`config.mk`:
```
export PLATFORM = ihp-sg13g2
export DESIGN_NAME = fifo_read_controller
export DESIGN_NICKNAME = d
export VERILOG_FILES = /design/src/rtl/fifo_async_pkg.sv /design/src/rtl/fifo_pointer_sync.sv /design/src/rtl/fifo_read_controller.sv
export SDC_FILE = /design/constraint.sdc
export NUM_CORES = 1
export LEC_CHECK = 0
export ABC_AREA = 1
export BUFFER_PORTS_ARGS = -buffer_cell sg13g2_buf_4
export CORE_AREA = 18 18 81 84
export CTS_CLUSTER_SIZE = 6
export DETAILED_ROUTE_END_ITERATION = 16
export DIE_AREA = 0 0 99 102
export HOLD_SLACK_MARGIN = 0.05
export PLACE_DENSITY = 0.8
export RECOVER_POWER = 25
export SKIP_LAST_GASP = 1
export SLEW_MARGIN = 20
export SYNTH_ARGS = -nofsm -noshare
export SYNTH_HDL_FRONTEND = slang
export SYNTH_HIERARCHICAL = 1
export SYNTH_SLANG_ARGS = --single-unit
```
`constraint.sdc`:
```
create_clock -name read_clk -period 2.2 [get_ports read_clk]
set_input_delay 0.33 -clock read_clk [delete_from_list [all_inputs] [get_ports read_clk]]
set_output_delay 0.33 -clock read_clk [all_outputs]
set_load 0.1 [all_outputs]
```
`src/rtl/fifo_async_pkg.sv`:
```
// Shared pointer helpers for both halves of the async FIFO (Gray conversion, pointer sizing).
`timescale 1ns/1ps
package fifo_async_pkg;

    localparam int MAX_PTR_WIDTH = 32;
    typedef logic [MAX_PTR_WIDTH-1:0] ptr_word_t;

    // One extra bit beyond the index distinguishes laps, so full and empty differ.
    function automatic int ptr_width(input int depth);
        return $clog2(depth) + 1;
    endfunction

    function automatic ptr_word_t width_mask(input int width);
        return (ptr_word_t'(1) << width) - ptr_word_t'(1);
    endfunction

    function automatic ptr_word_t bin2gray(input ptr_word_t bin, input int width);
        ptr_word_t b;
        b = bin & width_mask(width);
        return b ^ (b >> 1);
    endfunction

    function automatic ptr_word_t gray2bin(input ptr_word_t gray, input int width);
        ptr_word_t g;
        ptr_word_t b;
        g = gray & width_mask(width);
        b = g;
        for (int i = 1; i < width; i++) begin
            b = b ^ (g >> i);
        end
        return b;
    endfunction

endpackage

```
`src/rtl/fifo_pointer_sync.sv`:
```
// Two-flop synchroniser for a Gray-coded pointer crossing into the local clock domain.
`timescale 1ns/1ps
module fifo_pointer_sync #(
    parameter int WIDTH = 4
) (
    input  logic             read_clk,
    input  logic             reset,
    input  logic [WIDTH-1:0] gray_in,
    output logic [WIDTH-1:0] gray_sync
);

    logic [WIDTH-1:0] sync_p0;

    always_ff @(posedge read_clk or negedge reset) begin
        if (!reset) begin
            sync_p0   <= '0;
            gray_sync <= '0;
        end else begin
            sync_p0   <= gray_in;
            gray_sync <= sync_p0;
        end
    end

endmodule

```
`src/rtl/fifo_read_controller.sv`:
```
// Read-domain half of the async FIFO: read pointers, empty detection and a one-word output stage.
// Define FIFO_READ_LEVEL_EN to add the registered read_level occupancy output.
`timescale 1ns/1ps
module fifo_read_controller
    import fifo_async_pkg::*;
#(
    parameter int DATA_WIDTH = 8,
    parameter int DEPTH      = 8,
    localparam int PTR_WIDTH  = ptr_width(DEPTH),
    localparam int ADDR_RAW   = $clog2(DATA_WIDTH * (DEPTH - 1)),
    localparam int ADDR_WIDTH = (ADDR_RAW > 0) ? ADDR_RAW : 1
) (
    input  logic                  read_clk,
    input  logic                  reset,
    input  logic [PTR_WIDTH-1:0]  write_pointer_gray,
    output logic [PTR_WIDTH-1:0]  read_pointer_gray,
    output logic [ADDR_WIDTH-1:0] read_address,
    input  logic [DATA_WIDTH-1:0] read_data,
    output logic [DATA_WIDTH-1:0] out_data,
    output logic                  out_valid,
    input  logic                  out_ready
`ifdef FIFO_READ_LEVEL_EN
    ,
    output logic [PTR_WIDTH-1:0]  read_level
`endif
);

    logic [PTR_WIDTH-1:0] read_ptr_bin;
    logic [PTR_WIDTH-1:0] read_ptr_next;
    logic [PTR_WIDTH-1:0] sync_write_gray;
    logic                 empty;
    logic                 load;

    fifo_pointer_sync #(
        .WIDTH(PTR_WIDTH)
    ) u_write_ptr_sync (
        .read_clk (read_clk),
        .reset    (reset),
        .gray_in  (write_pointer_gray),
        .gray_sync(sync_write_gray)
    );

    // Full-width Gray compare: the lap bit keeps a full memory from looking empty.
    assign empty         = (read_pointer_gray == sync_write_gray);
    assign load          = !empty && (!out_valid || out_ready);
    assign read_ptr_next = read_ptr_bin + PTR_WIDTH'(1);
    assign read_address  = ADDR_WIDTH'(read_ptr_bin[PTR_WIDTH-2:0]) * ADDR_WIDTH'(DATA_WIDTH);

    always_ff @(posedge read_clk or negedge reset) begin
        if (!reset) begin
            read_ptr_bin      <= '0;
            read_pointer_gray <= '0;
            out_data          <= '0;
            out_valid         <= 1'b0;
        end else if (load) begin
            read_ptr_bin      <= read_ptr_next;
            read_pointer_gray <= PTR_WIDTH'(bin2gray(ptr_word_t'(read_ptr_next), PTR_WIDTH));
            out_data          <= read_data;
            out_valid         <= 1'b1;
        end else if (out_valid && out_ready) begin
            out_valid         <= 1'b0;
        end
    end

`ifdef FIFO_READ_LEVEL_EN
    // Words visible in memory that have not yet moved into the output stage.
    always_ff @(posedge read_clk or negedge reset) begin
        if (!reset) begin
            read_level <= '0;
        end else begin
            read_level <= PTR_WIDTH'(gray2bin(ptr_word_t'(sync_write_gray), PTR_WIDTH)) - read_ptr_bin;
        end
    end
`endif

endmodule
```
==> results.sh, run 1 <==
export IMPL_die_height_um=102
export IMPL_detailedRoute_firstPassIterationCount=4
export IMPL_finalWeightedCongestion=0.474
export IMPL_core_rowCount=17
export IMPL_timing_slew_headroom=0.905
export IMPL_cts_repair_resized=0
export IMPL_final_antenna_net_count=0
export IMPL_largest_net_degree_at_the_start_of_global_routing=9
export IMPL_syn_to_final_growth_pct=25.6
export IMPL_synth_area_leader_cell="dfrbpq_1"
export IMPL_shortest_clock_period_the_worst_path_allows_after_layout_ns=1.13
export IMPL_die_width_um=99
export IMPL_tap_cell_count=0
export IMPL_yosysUniqueCellTypes=15
export IMPL_critical_path_reg2reg_endpoint="out_data[2]$_DFFE_PN0P_"
export IMPL_synth_area_leaders="dfrbpq_1 (62%), nand2_2 (12%), nand3_1 (7.7%)"
export IMPL_p_leak_nw=119
export IMPL_grtUsageTotal=0.0482
export IMPL_grt_antenna_before_repair=0
export IMPL_synth_cell_area_sq_mm=0.00189
export IMPL_worst_hold_path_endpoint="u_write_ptr_sync/gray_sync[1]$_DFF_PN0_"
export IMPL_hp_start="u_write_ptr_sync/sync_p0[1]$_DFF_PN0_"
export IMPL_critical_path_required_ns=2.29
export IMPL_min_path_type="reg -> reg"
export IMPL_powerDensity_mw_per_mm2=747
export IMPL_netlist_instances=98
export IMPL_clk_pin_slew_worst_paths_ns=0.06
export IMPL_finalPower_mw=1.77
export IMPL_post_synth_cell_area_avg_sq_um=19.3
export IMPL_critical_path_peak_fanout=8
export IMPL_setup_viol=0
export IMPL_fp_dieArea_sq_mm=0.0101
export IMPL_postSynthRegisterBits=24
export IMPL_setup_total_negative_slack_ns=0
export IMPL_number_of_max_fanout_violations_in_the_final_report=0
export IMPL_drcViolationCount=0
export IMPL_final_hold_viols=0
export IMPL_hpwlAfterDp_mm=2.57
export IMPL_hold_path_depth=0
export IMPL_worstRegToRegCells=7
export IMPL_clock_tree_from_tritoncts="done"
export IMPL_first_global_vias=765
export IMPL_core_sq_mm=0.00401
export IMPL_netlist_top_cells_count="dfrbpq_1 (24), nand2_2 (20), nand3_1 (16)"
export IMPL_r2r_setup_slack_ns=1.07
export IMPL_placed_cells=132
export IMPL_synth_warning_count=4
export IMPL_layout_drive_gt1_share=0.365
export IMPL_total_number_of_h_tree_levels=2
export IMPL_instances_no_fill=137
export IMPL_antenna_cells_inserted=0
export IMPL_avgViaCountPerCell=5.13
export IMPL_drt_wirelength_per_cell_um=22.8
export IMPL_yosysMostFrequentCell="dfrbpq_1"
export IMPL_fin_skew_ns=0.00356
export IMPL_worstMarginPinSlew_ns=0.237
export IMPL_synth_largest_type_area_fraction=0.622
export IMPL_cts_hold_repair_buffers=0
export IMPL_grt_first_pass_wirelength_mm=5.12
export IMPL_maxSlewViolCount=0
export IMPL_finalCritPeriodShare=0.516
export IMPL_clockBufferDepth=2
export IMPL_startpoint_type="register"
export IMPL_cts_num_sinks=24
export IMPL_maxClockFrequency_ghz=0.881
export IMPL_status="complete, no violations"
export IMPL_cap_viol_max_count=0
export IMPL_hold_worst_slack_ns=0.201
export IMPL_cts_buffers_inserted=5
export IMPL_end_kind="register"
export IMPL_start_util=0.471
export IMPL_fin_ws_ns=1.07
export IMPL_synth_seq_area_share=0.622
export IMPL_pre_cts_ws_ns=1.07
export IMPL_portBuffers=30
export IMPL_yosys_most_used_dff="dfrbpq_1"
export IMPL_io_pins=34
export IMPL_detail_route_iter0_violations=47
export IMPL_r2r_start="read_ptr_bin[3]$_DFFE_PN0P_"
export IMPL_timing_worst_setup_path_type="reg -> reg"
export IMPL_clock_latency_ns=0.20
export IMPL_via_count=703
export IMPL_postCtsSetupBuffers=0
export IMPL_globalRouteOverflowTotal=0
export IMPL_finalWirelength_mm=3.13
export IMPL_number_of_nets_in_the_finished_design=154
export IMPL_critPathArrivalTime_ns=1.22
export IMPL_cts_root_buf="buf_2"
export IMPL_peakVddDrop_mv=8.46
export IMPL_setup_repair_after_global_routing_missed_its_margin="no"
## power by group
part / total (mW) / switching, mW / internal [mW]
sequential: 0.828 / 0.0784 / 0.750
clock: 0.127 / 0.0815 / 0.0454
combinational: 0.816 / 0.575 / 0.241
total: 1.77 / 0.735 / 1.04
## kinds of logic after synthesis
group                     count (synthesis)  synth area share
and+or+nand+nor                          57             0.277
buffers and inverters                     9            0.0432
DFF                                      24             0.622
xor gates and xnor gates                  7            0.0538
other                                     1           0.00384
## metal layers
| layer | global-route usage | share of wire | vias to the layer above | routed length (um) |
|---|---|---|---|---|
| Metal5 | 0 | 0 | - | 0 |
| Metal3 | 0.0613 | 0.35 | 10 | 1100 |
| Metal2 | 0.140 | 0.64 | 294 | 2000 |
| Metal1 | - | - | 399 | - |
| Metal4 | 0 | 0.0067 | 0 | 21 |
## critical path, stage by stage (launching register included)
cell      delay, ns
dfrbpq_1       0.27
xor2_1         0.14
nor2_1         0.05
nand2_2        0.04
buf_1          0.15
buf_1          0.19
nand3_1        0.12
nand2_2        0.05
## state kept, by name, summed over array words and instances (netlist names)
signal and cells:
out_data 8, read_ptr_bin 4, u_write_ptr_sync/gray_sync 4, u_write_ptr_sync/sync_p0 4, read_pointer_gray 3, out_valid 1
## through the flow
step | cell area, sq um | utilization
after global routing | 2370 | 0.591
final | 2370 | 0.591
after floorplan | 1900 | -
after global placement | 2330 | 0.582
after detailed placement | 2330 | 0.582
after CTS | 2380 | 0.593
## placed cells by master, fill, tap and decap left out, drive strengths merged
master | Yosys | final
and2 | 1 | 1
buf | 7 | 40
dfrbpq | 24 | 24
dlygate4sd2 | 0 | 4
inv | 2 | 2
nand2 | 34 | 34
nand2b | 2 | 2
nand3 | 16 | 16
nor2 | 3 | 3
nor2b | 1 | 1
tielo | 1 | 3
xnor2 | 2 | 2
xor2 | 5 | 5
## cell type report
| cell class | count | area [sq um] |
|---|---|---|
| Fill cell | 210 | 1640 |
| Inverter | 2 | 10.9 |
| Timing Repair Buffer | 39 | 494 |
| Multi-Input combinational cell | 64 | 624 |
| Clock buffer | 5 | 45.4 |
| Sequential cell | 24 | 1180 |
| Tie cell | 3 | 21.8 |
## worst max path at each step
stage | start | to | slack [ns] | cells after the start
3_5_place_dp | out_ready | read_ptr_bin[0]$_DFFE_PN0P_ | 1.07 | 6
4_1_cts | read_ptr_bin[3]$_DFFE_PN0P_ | out_data[2]$_DFFE_PN0P_ | 1.05 | 7
2_1_floorplan | read_ptr_bin[3]$_DFFE_PN0P_ | read_ptr_bin[2]$_DFFE_PN0P_ | 0.97 | 7
5_1_grt | read_ptr_bin[3]$_DFFE_PN0P_ | out_data[3]$_DFFE_PN0P_ | 0.95 | 7
3_3_place_gp | read_ptr_bin[3]$_DFFE_PN0P_ | out_data[2]$_DFFE_PN0P_ | 1.11 | 7
6_report | read_ptr_bin[3]$_DFFE_PN0P_ | out_data[2]$_DFFE_PN0P_ | 1.07 | 7
Power figures use the tool's default switching activity.
==> run 2: changes to the inputs <==
Settings changed: CORE_AREA 18 18 81 84 to unset, CORE_UTILIZATION set to 46, DIE_AREA 0 0 99 102 to unset.
Clock period 2.2 ns to 0.9 ns, I/O delays scaled along.
==> run 2 against run 1 <==
  * First-iteration DRC count grew 79%
  * Power rose to 2.6 times the previous value
  * Wire length grew 5.0%
  * Cell area increased by 9.1%
  * Global-route usage up 0.46 points
  * Clock skew decreased by 0.00057 ns
  * Critical path depth did not move
  * Worst hold slack worse by 0.096 ns
  * Clock-buffer cell count is 3 higher
  * Via count increased by 5.8%
  * Critical path type unchanged
  * Critical endpoint is now read_pointer_gray[2]$_DFFE_PN0P_
==> results.sh, run 2 (synthesis gave the netlist of run 1 again) <==
export IMPL_fp_dieArea_sq_mm=0.00982
export IMPL_clk_pin_slew_worst_paths_ns=0.07
export IMPL_layout_drive_gt1_share=0.480
export IMPL_detailedRoute_firstPassIterationCount=3
export IMPL_finalWirelength_mm=3.28
export IMPL_powerDensity_mw_per_mm2=1760
export IMPL_portBuffers=30
export IMPL_end_kind="register"
export IMPL_grt_first_pass_wirelength_mm=5.41
export IMPL_peakVddDrop_mv=12.1
export IMPL_fin_skew_ns=0.00298
export IMPL_worstMarginPinSlew_ns=0.238
export IMPL_via_count=744
export IMPL_drcViolationCount=0
export IMPL_registers_top_by_ff_count="out_data"
export IMPL_finalPower_mw=4.56
export IMPL_shortest_clock_period_the_worst_path_allows_after_layout_ns=0.851
export IMPL_critPathArrivalTime_ns=0.93
export IMPL_critical_path_required_ns=0.98
export IMPL_maxSlewViolCount=0
export IMPL_max_ffs_per_register=8
export IMPL_die_height_um=99.1
export IMPL_timing_critical_path_max_delay_family="simple AND/OR/NAND/NOR gates"
export IMPL_p_leak_nw=98.9
export IMPL_final_hold_viols=0
export IMPL_finalCritPeriodShare=0.946
export IMPL_clockBufferDepth=2
export IMPL_design_area_sq_mm=0.00259
export IMPL_start_util=0.493
export IMPL_status="complete, no violations"
export IMPL_core_sq_mm=0.00383
export IMPL_grtUsageTotal=0.0528
export IMPL_worst_path_buf_inv=1
export IMPL_clock_latency_ns=0.20
export IMPL_r2r_setup_slack_ns=0.05
export IMPL_cp_slowest_stage_delay_ns=0.21
export IMPL_cts_root_buf="buf_2"
export IMPL_worstPathCellList="xor2_1 -> nor2_2 -> nand2_2 -> nand2_2 -> buf_8 -> nand2_1 -> nand2_1"
export IMPL_mostFrequentLayoutCell="buf_4"
export IMPL_io_pins=34
export IMPL_critical_path_peak_fanout=6
export IMPL_setup_repair_after_global_routing_missed_its_margin="yes"
export IMPL_cts_num_sinks=24
export IMPL_drt_wirelength_per_cell_um=21.9
export IMPL_hpwlAfterDp_mm=2.55
export IMPL_largest_net_degree_at_the_start_of_global_routing=9
export IMPL_finalWeightedCongestion=0.455
export IMPL_layout_common_cells="buf_4 (29), nand2_2 (24), nand3_1 (16), dfrbpq_1 (16), buf_1 (14)"
export IMPL_tap_cell_count=0
export IMPL_antenna_cells_inserted=0
export IMPL_timing_slew_headroom=0.905
export IMPL_total_number_of_h_tree_levels=2
export IMPL_die_width_um=99.1
export IMPL_critical_path_slowest_cell="dfrbpq_2"
export IMPL_number_of_max_fanout_violations_in_the_final_report=0
export IMPL_core_rowCount=16
export IMPL_final_antenna_net_count=0
export IMPL_cap_viol_max_count=0
export IMPL_avgViaCountPerCell=4.96
export IMPL_setup_viol=0
export IMPL_first_global_vias=865
export IMPL_syn_to_final_growth_pct=37.0
export IMPL_startpoint_type="register"
export IMPL_place_area_sq_mm=0.00241
export IMPL_clock_tree_from_tritoncts="done"
export IMPL_maxClockFrequency_ghz=1.17
export IMPL_timing_worst_setup_path_type="reg -> reg"
export IMPL_detail_route_iter0_violations=84
export IMPL_cts_buffers_inserted=5
export IMPL_min_path_type="in -> reg"
export IMPL_number_of_nets_in_the_finished_design=164
export IMPL_globalRouteOverflowTotal=0
export IMPL_grt_antenna_before_repair=0
==> run 2: cell types whose count changed in the layout (fill, tap and decap cells not counted), sizes merged <==
cell | before | now
dlygate4sd3 | 0 | 4
dlygate4sd2 | 4 | 0
buf | 40 | 53
==> run 2: metal layers <==
layer   vias up  GRT usage  wire [um]
Metal1      426          -          -
Metal2      310      0.155       2150
Metal3        8     0.0675       1110
Metal4        0          0         27
Metal5        -          0          0
==> run 2: repair_timing <==
action / CTS / global route
pin swaps: 0 / 4
endpoints found under the setup margin: 1 / 17
hold buffers: 4 / 0
hold endpoints to repair: 4 / 0
gates resized for setup: 1 / 8
setup buffers: 0 / 2
==> run 2: worst reg2reg max path: cells and delay by family (launching register included) <==
family	cells	stage delay, ns
xor+xnor	1	0.11
buf+inv	1	0.10
simple gates	5	0.32
flops	1	0.21
==> run 2: layout make-up <==
type | instances | area (sq um)
clock buffer | 8 | 67.1
inverter | 2 | 10.9
multi-input combinational | 64 | 642
timing repair buffer | 49 | 655
sequential | 24 | 1190
fill | 184 | 1240
tie | 3 | 21.8
==> run 2: power by group <==
part	internal [mW]	switching, mW
registers	1.86	0.170
clock network	0.148	0.217
logic	0.707	1.46
total	2.72	1.85
==> run 2: metrics by stage <==
stage           util  cells  worst slack [ns]  hold slack [ns]  TNS, ns
6_report       0.675    150            0.0489            0.105        0
5_1_grt        0.675    150           -0.0393           0.0776   -0.279
4_1_cts        0.665    148           0.00578            0.102        0
3_5_place_dp   0.630    136            0.0419            0.184        0
3_3_place_gp   0.630    136            0.0634            0.186        0
2_1_floorplan      -    100            -0.107            0.167    -1.15
==> run 2: worst paths after layout <==
check	startpoint	to	depth (start not counted)
min in group asynchronous	reset	read_ptr_bin[3]$_DFFE_PN0P_	1
min	read_data[7]	out_data[7]$_DFFE_PN0P_	3
min reg2reg	u_write_ptr_sync/sync_p0[0]$_DFF_PN0_	u_write_ptr_sync/gray_sync[0]$_DFF_PN0_	0
max	read_pointer_gray[0]$_DFFE_PN0P_	read_pointer_gray[2]$_DFFE_PN0P_	7
max in group asynchronous	reset	out_data[5]$_DFFE_PN0P_	2
max reg2reg	read_pointer_gray[0]$_DFFE_PN0P_	read_pointer_gray[2]$_DFFE_PN0P_	7
==> run 3: changes to the inputs <==
Settings changed: SYNTH_HIERARCHICAL 1 to unset.
==> run 3 against run 2 <==
  * Via count rose by 7.5%
  * Setup slack worse by 0.0048 ns
  * Power grew 1.6%
  * Global-route usage barely moved
  * Utilization grew 0.19 points
  * Register-to-register slack about the same
  * Die area did not move
  * Critical path depth down 1
  * Critical path type unchanged
  * Highest routed layer is now Metal5
==> results.sh, run 3 <==
export IMPL_yosysUniqueCellTypes=15
export IMPL_total_number_of_h_tree_levels=2
export IMPL_largest_net_degree_at_the_start_of_global_routing=9
export IMPL_grt_first_pass_wirelength_mm=5.35
export IMPL_yosysMostFrequentCell="dfrbpq_1"
export IMPL_worstMarginPinSlew_ns=0.246
export IMPL_clock_latency_ns=0.20
export IMPL_min_path_type="in -> reg"
export IMPL_final_hold_viols=0
export IMPL_yosys_most_used_dff="dfrbpq_1"
export IMPL_start_util=0.493
export IMPL_power_share_clock=0.079
export IMPL_grtUsageTotal=0.0527
export IMPL_io_pins=34
export IMPL_setup_viol=0
export IMPL_comb_power_share=0.485
export IMPL_final_antenna_net_count=0
export IMPL_layout_common_cells="buf_4 (28), nand2_2 (25), nand3_1 (16), dfrbpq_1 (16), buf_1 (14)"
export IMPL_net_switching_power_of_the_design_mw=1.90
export IMPL_synth_area_leaders="dfrbpq_1 (62%), nand2_2 (12%), nand3_1 (7.7%)"
export IMPL_cts_buffers_inserted=5
export IMPL_status="complete, no violations"
export IMPL_fin_ws_ns=0.0441
export IMPL_seqCellArea_sq_mm=0.00119
export IMPL_fin_skew_ns=0.00201
export IMPL_finalWirelength_mm=3.47
export IMPL_cap_viol_max_count=0
export IMPL_netlist_top_cells_count="dfrbpq_1 (24), nand2_2 (20), nand3_1 (16)"
export IMPL_drcViolationCount=0
export IMPL_registers_top_by_ff_count="out_data"
export IMPL_drt_wirelength_per_cell_um=23.3
export IMPL_antenna_cells_inserted=0
export IMPL_intPower_mw=2.74
export IMPL_startpoint_type="register"
export IMPL_finalWeightedCongestion=0.455
export IMPL_clk_pin_slew_worst_paths_ns=0.07
export IMPL_netlist_instances=98
export IMPL_portBuffers=30
export IMPL_post_synth_cell_area_avg_sq_um=19.3
export IMPL_globalRouteOverflowTotal=0
export IMPL_first_global_vias=836
export IMPL_clock_tree_from_tritoncts="done"
export IMPL_worstPathCellList="xor2_1 -> nor2_2 -> nand2_2 -> buf_1 -> nand3_1 -> nand2_2"
export IMPL_place_area_sq_mm=0.00241
export IMPL_cts_root_buf="buf_2"
export IMPL_hold_worst_slack_ns=0.104
export IMPL_post_route_util=0.677
export IMPL_maxClockFrequency_ghz=1.17
export IMPL_syn_to_final_growth_pct=37.4
export IMPL_cts_num_sinks=24
export IMPL_core_sq_mm=0.00383
export IMPL_end_kind="register"
export IMPL_timing_worst_setup_path_type="reg -> reg"
export IMPL_detail_route_iter0_violations=27
export IMPL_critical_path_slowest_cell="dfrbpq_2"
export IMPL_num_fill_cells=177
export IMPL_routed_wl_metal3_mm=1.27
export IMPL_synth_area_leader_cell="dfrbpq_1"
export IMPL_die_width_um=99.1
export IMPL_shortest_clock_period_the_worst_path_allows_after_layout_ns=0.856
export IMPL_peakVddDrop_mv=16.5
export IMPL_pre_cts_ws_ns=0.0383
export IMPL_avgViaCountPerCell=5.37
export IMPL_route_top_layer_used="Metal5"
export IMPL_mostFrequentLayoutCell="buf_4"
export IMPL_finalCritPeriodShare=0.951
export IMPL_clockBufferDepth=2
export IMPL_number_of_max_fanout_violations_in_the_final_report=0
export IMPL_multiInputGateArea_sq_um=650
export IMPL_timing_slew_headroom=0.902
export IMPL_p_leak_nw=99.6
export IMPL_hpwlAfterDp_mm=2.62
export IMPL_layout_drive_gt1_share=0.490
export IMPL_fp_dieArea_sq_mm=0.00982
export IMPL_max_ffs_per_register=8
export IMPL_grt_antenna_before_repair=0
export IMPL_cp_slowest_stage_delay_ns=0.21
export IMPL_synth_largest_type_area_fraction=0.622
export IMPL_finalPower_mw=4.64
export IMPL_synth_warning_count=1
export IMPL_tap_cell_count=0
export IMPL_postSynthRegisterBits=24
export IMPL_power_share_switching=0.410
export IMPL_power_share_of_the_sequential_group=0.436
export IMPL_via_count=800
export IMPL_critical_path_peak_fanout=5
export IMPL_synth_cell_area_sq_mm=0.00189
export IMPL_detailedRoute_firstPassIterationCount=4
export IMPL_routed_wl_metal4_um=162
export IMPL_wl_metal2_mm=2.03
export IMPL_design_area_sq_mm=0.00259
export IMPL_setup_repair_after_global_routing_missed_its_margin="yes"
export IMPL_critical_path_required_ns=0.98
export IMPL_powerDensity_mw_per_mm2=1790
export IMPL_synth_seq_area_share=0.622
export IMPL_number_of_nets_in_the_finished_design=163
export IMPL_maxSlewViolCount=0
export IMPL_die_height_um=99.1
export IMPL_core_rowCount=16
export IMPL_cp_dominant_cell_by_count="nand2_2"
export IMPL_critPathArrivalTime_ns=0.94
## run 3: cell counts after synthesis
Identical to the previous run, type by type.
## run 3: kinds of logic (layout without fill, tap and decap cells)
kind of cell / after synthesis / after routing / synth area share
flip-flops: 24 / 24 / 0.622
other: 1 / 3 / 0.00384
buffers and inverters: 9 / 58 / 0.0432
XOR/XNOR: 7 / 7 / 0.0538
AND/OR/NAND/NOR: 57 / 57 / 0.277
## run 3: worst paths after layout
check	startpoint	endpoint	slack [ns]	cells past startpoint
max	read_pointer_gray[1]$_DFFE_PN0P_	out_data[1]$_DFFE_PN0P_	0.04	6
min	read_data[5]	out_data[5]$_DFFE_PN0P_	0.10	3
max reg2reg	read_pointer_gray[1]$_DFFE_PN0P_	out_data[1]$_DFFE_PN0P_	0.04	6
min reg2reg	u_write_ptr_sync.sync_p0[0]$_DFF_PN0_	u_write_ptr_sync.gray_sync[0]$_DFF_PN0_	0.20	0
max in group asynchronous	reset	u_write_ptr_sync.gray_sync[3]$_DFF_PN0_	0.31	3
min in group asynchronous	reset	read_pointer_gray[0]$_DFFE_PN0P_	0.21	1
## run 3: timing repair
action / in CTS / in global routing
hold buffers: 4 / 0
endpoints found under the hold margin: 4 / 0
resized for setup: 0 / 10
cloned: 0 / 0
pin swaps: 1 / 4
setup buffers: 3 / 1
setup endpoints to repair: 1 / 16
## run 3: through the flow
step,TNS (ns),std cells
floorplan,-1.15,100
global placement,0,133
detailed placement,0,133
CTS,0,148
global route,-0.295,149
finish,0,149
## run 3: power by group through the flow
stage | Combinational, mW | Clock [mW] | Sequential [mW]
2_1_floorplan | 0.589 | 0 | 3.01
3_3_place_gp | 2.10 | 0 | 2.04
3_5_place_dp | 2.14 | 0 | 2.06
4_1_cts | 2.19 | 0.376 | 2.03
5_1_grt | 2.37 | 0.416 | 2.05
6_report | 2.25 | 0.368 | 2.02
## run 3: cell type report
type,instances,share of cell area
clock buffers,8,0.0259
multi-input cells,64,0.250
repair buffers,48,0.252
flip-flops and latches,24,0.459
inverters,2,0.00420
tie cells,3,0.00839
## run 3: worst max-delay path, delay by kind of cell (launching register included)
family	cells	cell delay (ns)
simple gates	4	0.27
buf+inv	1	0.12
xor+xnor	1	0.13
flops	1	0.21
## run 3: layer usage
metal | GRT usage | vias to the layer above
Metal5 | 0 | -
Metal4 | 0.00204 | 2
Metal3 | 0.0682 | 23
Metal2 | 0.152 | 352
Metal1 | - | 423
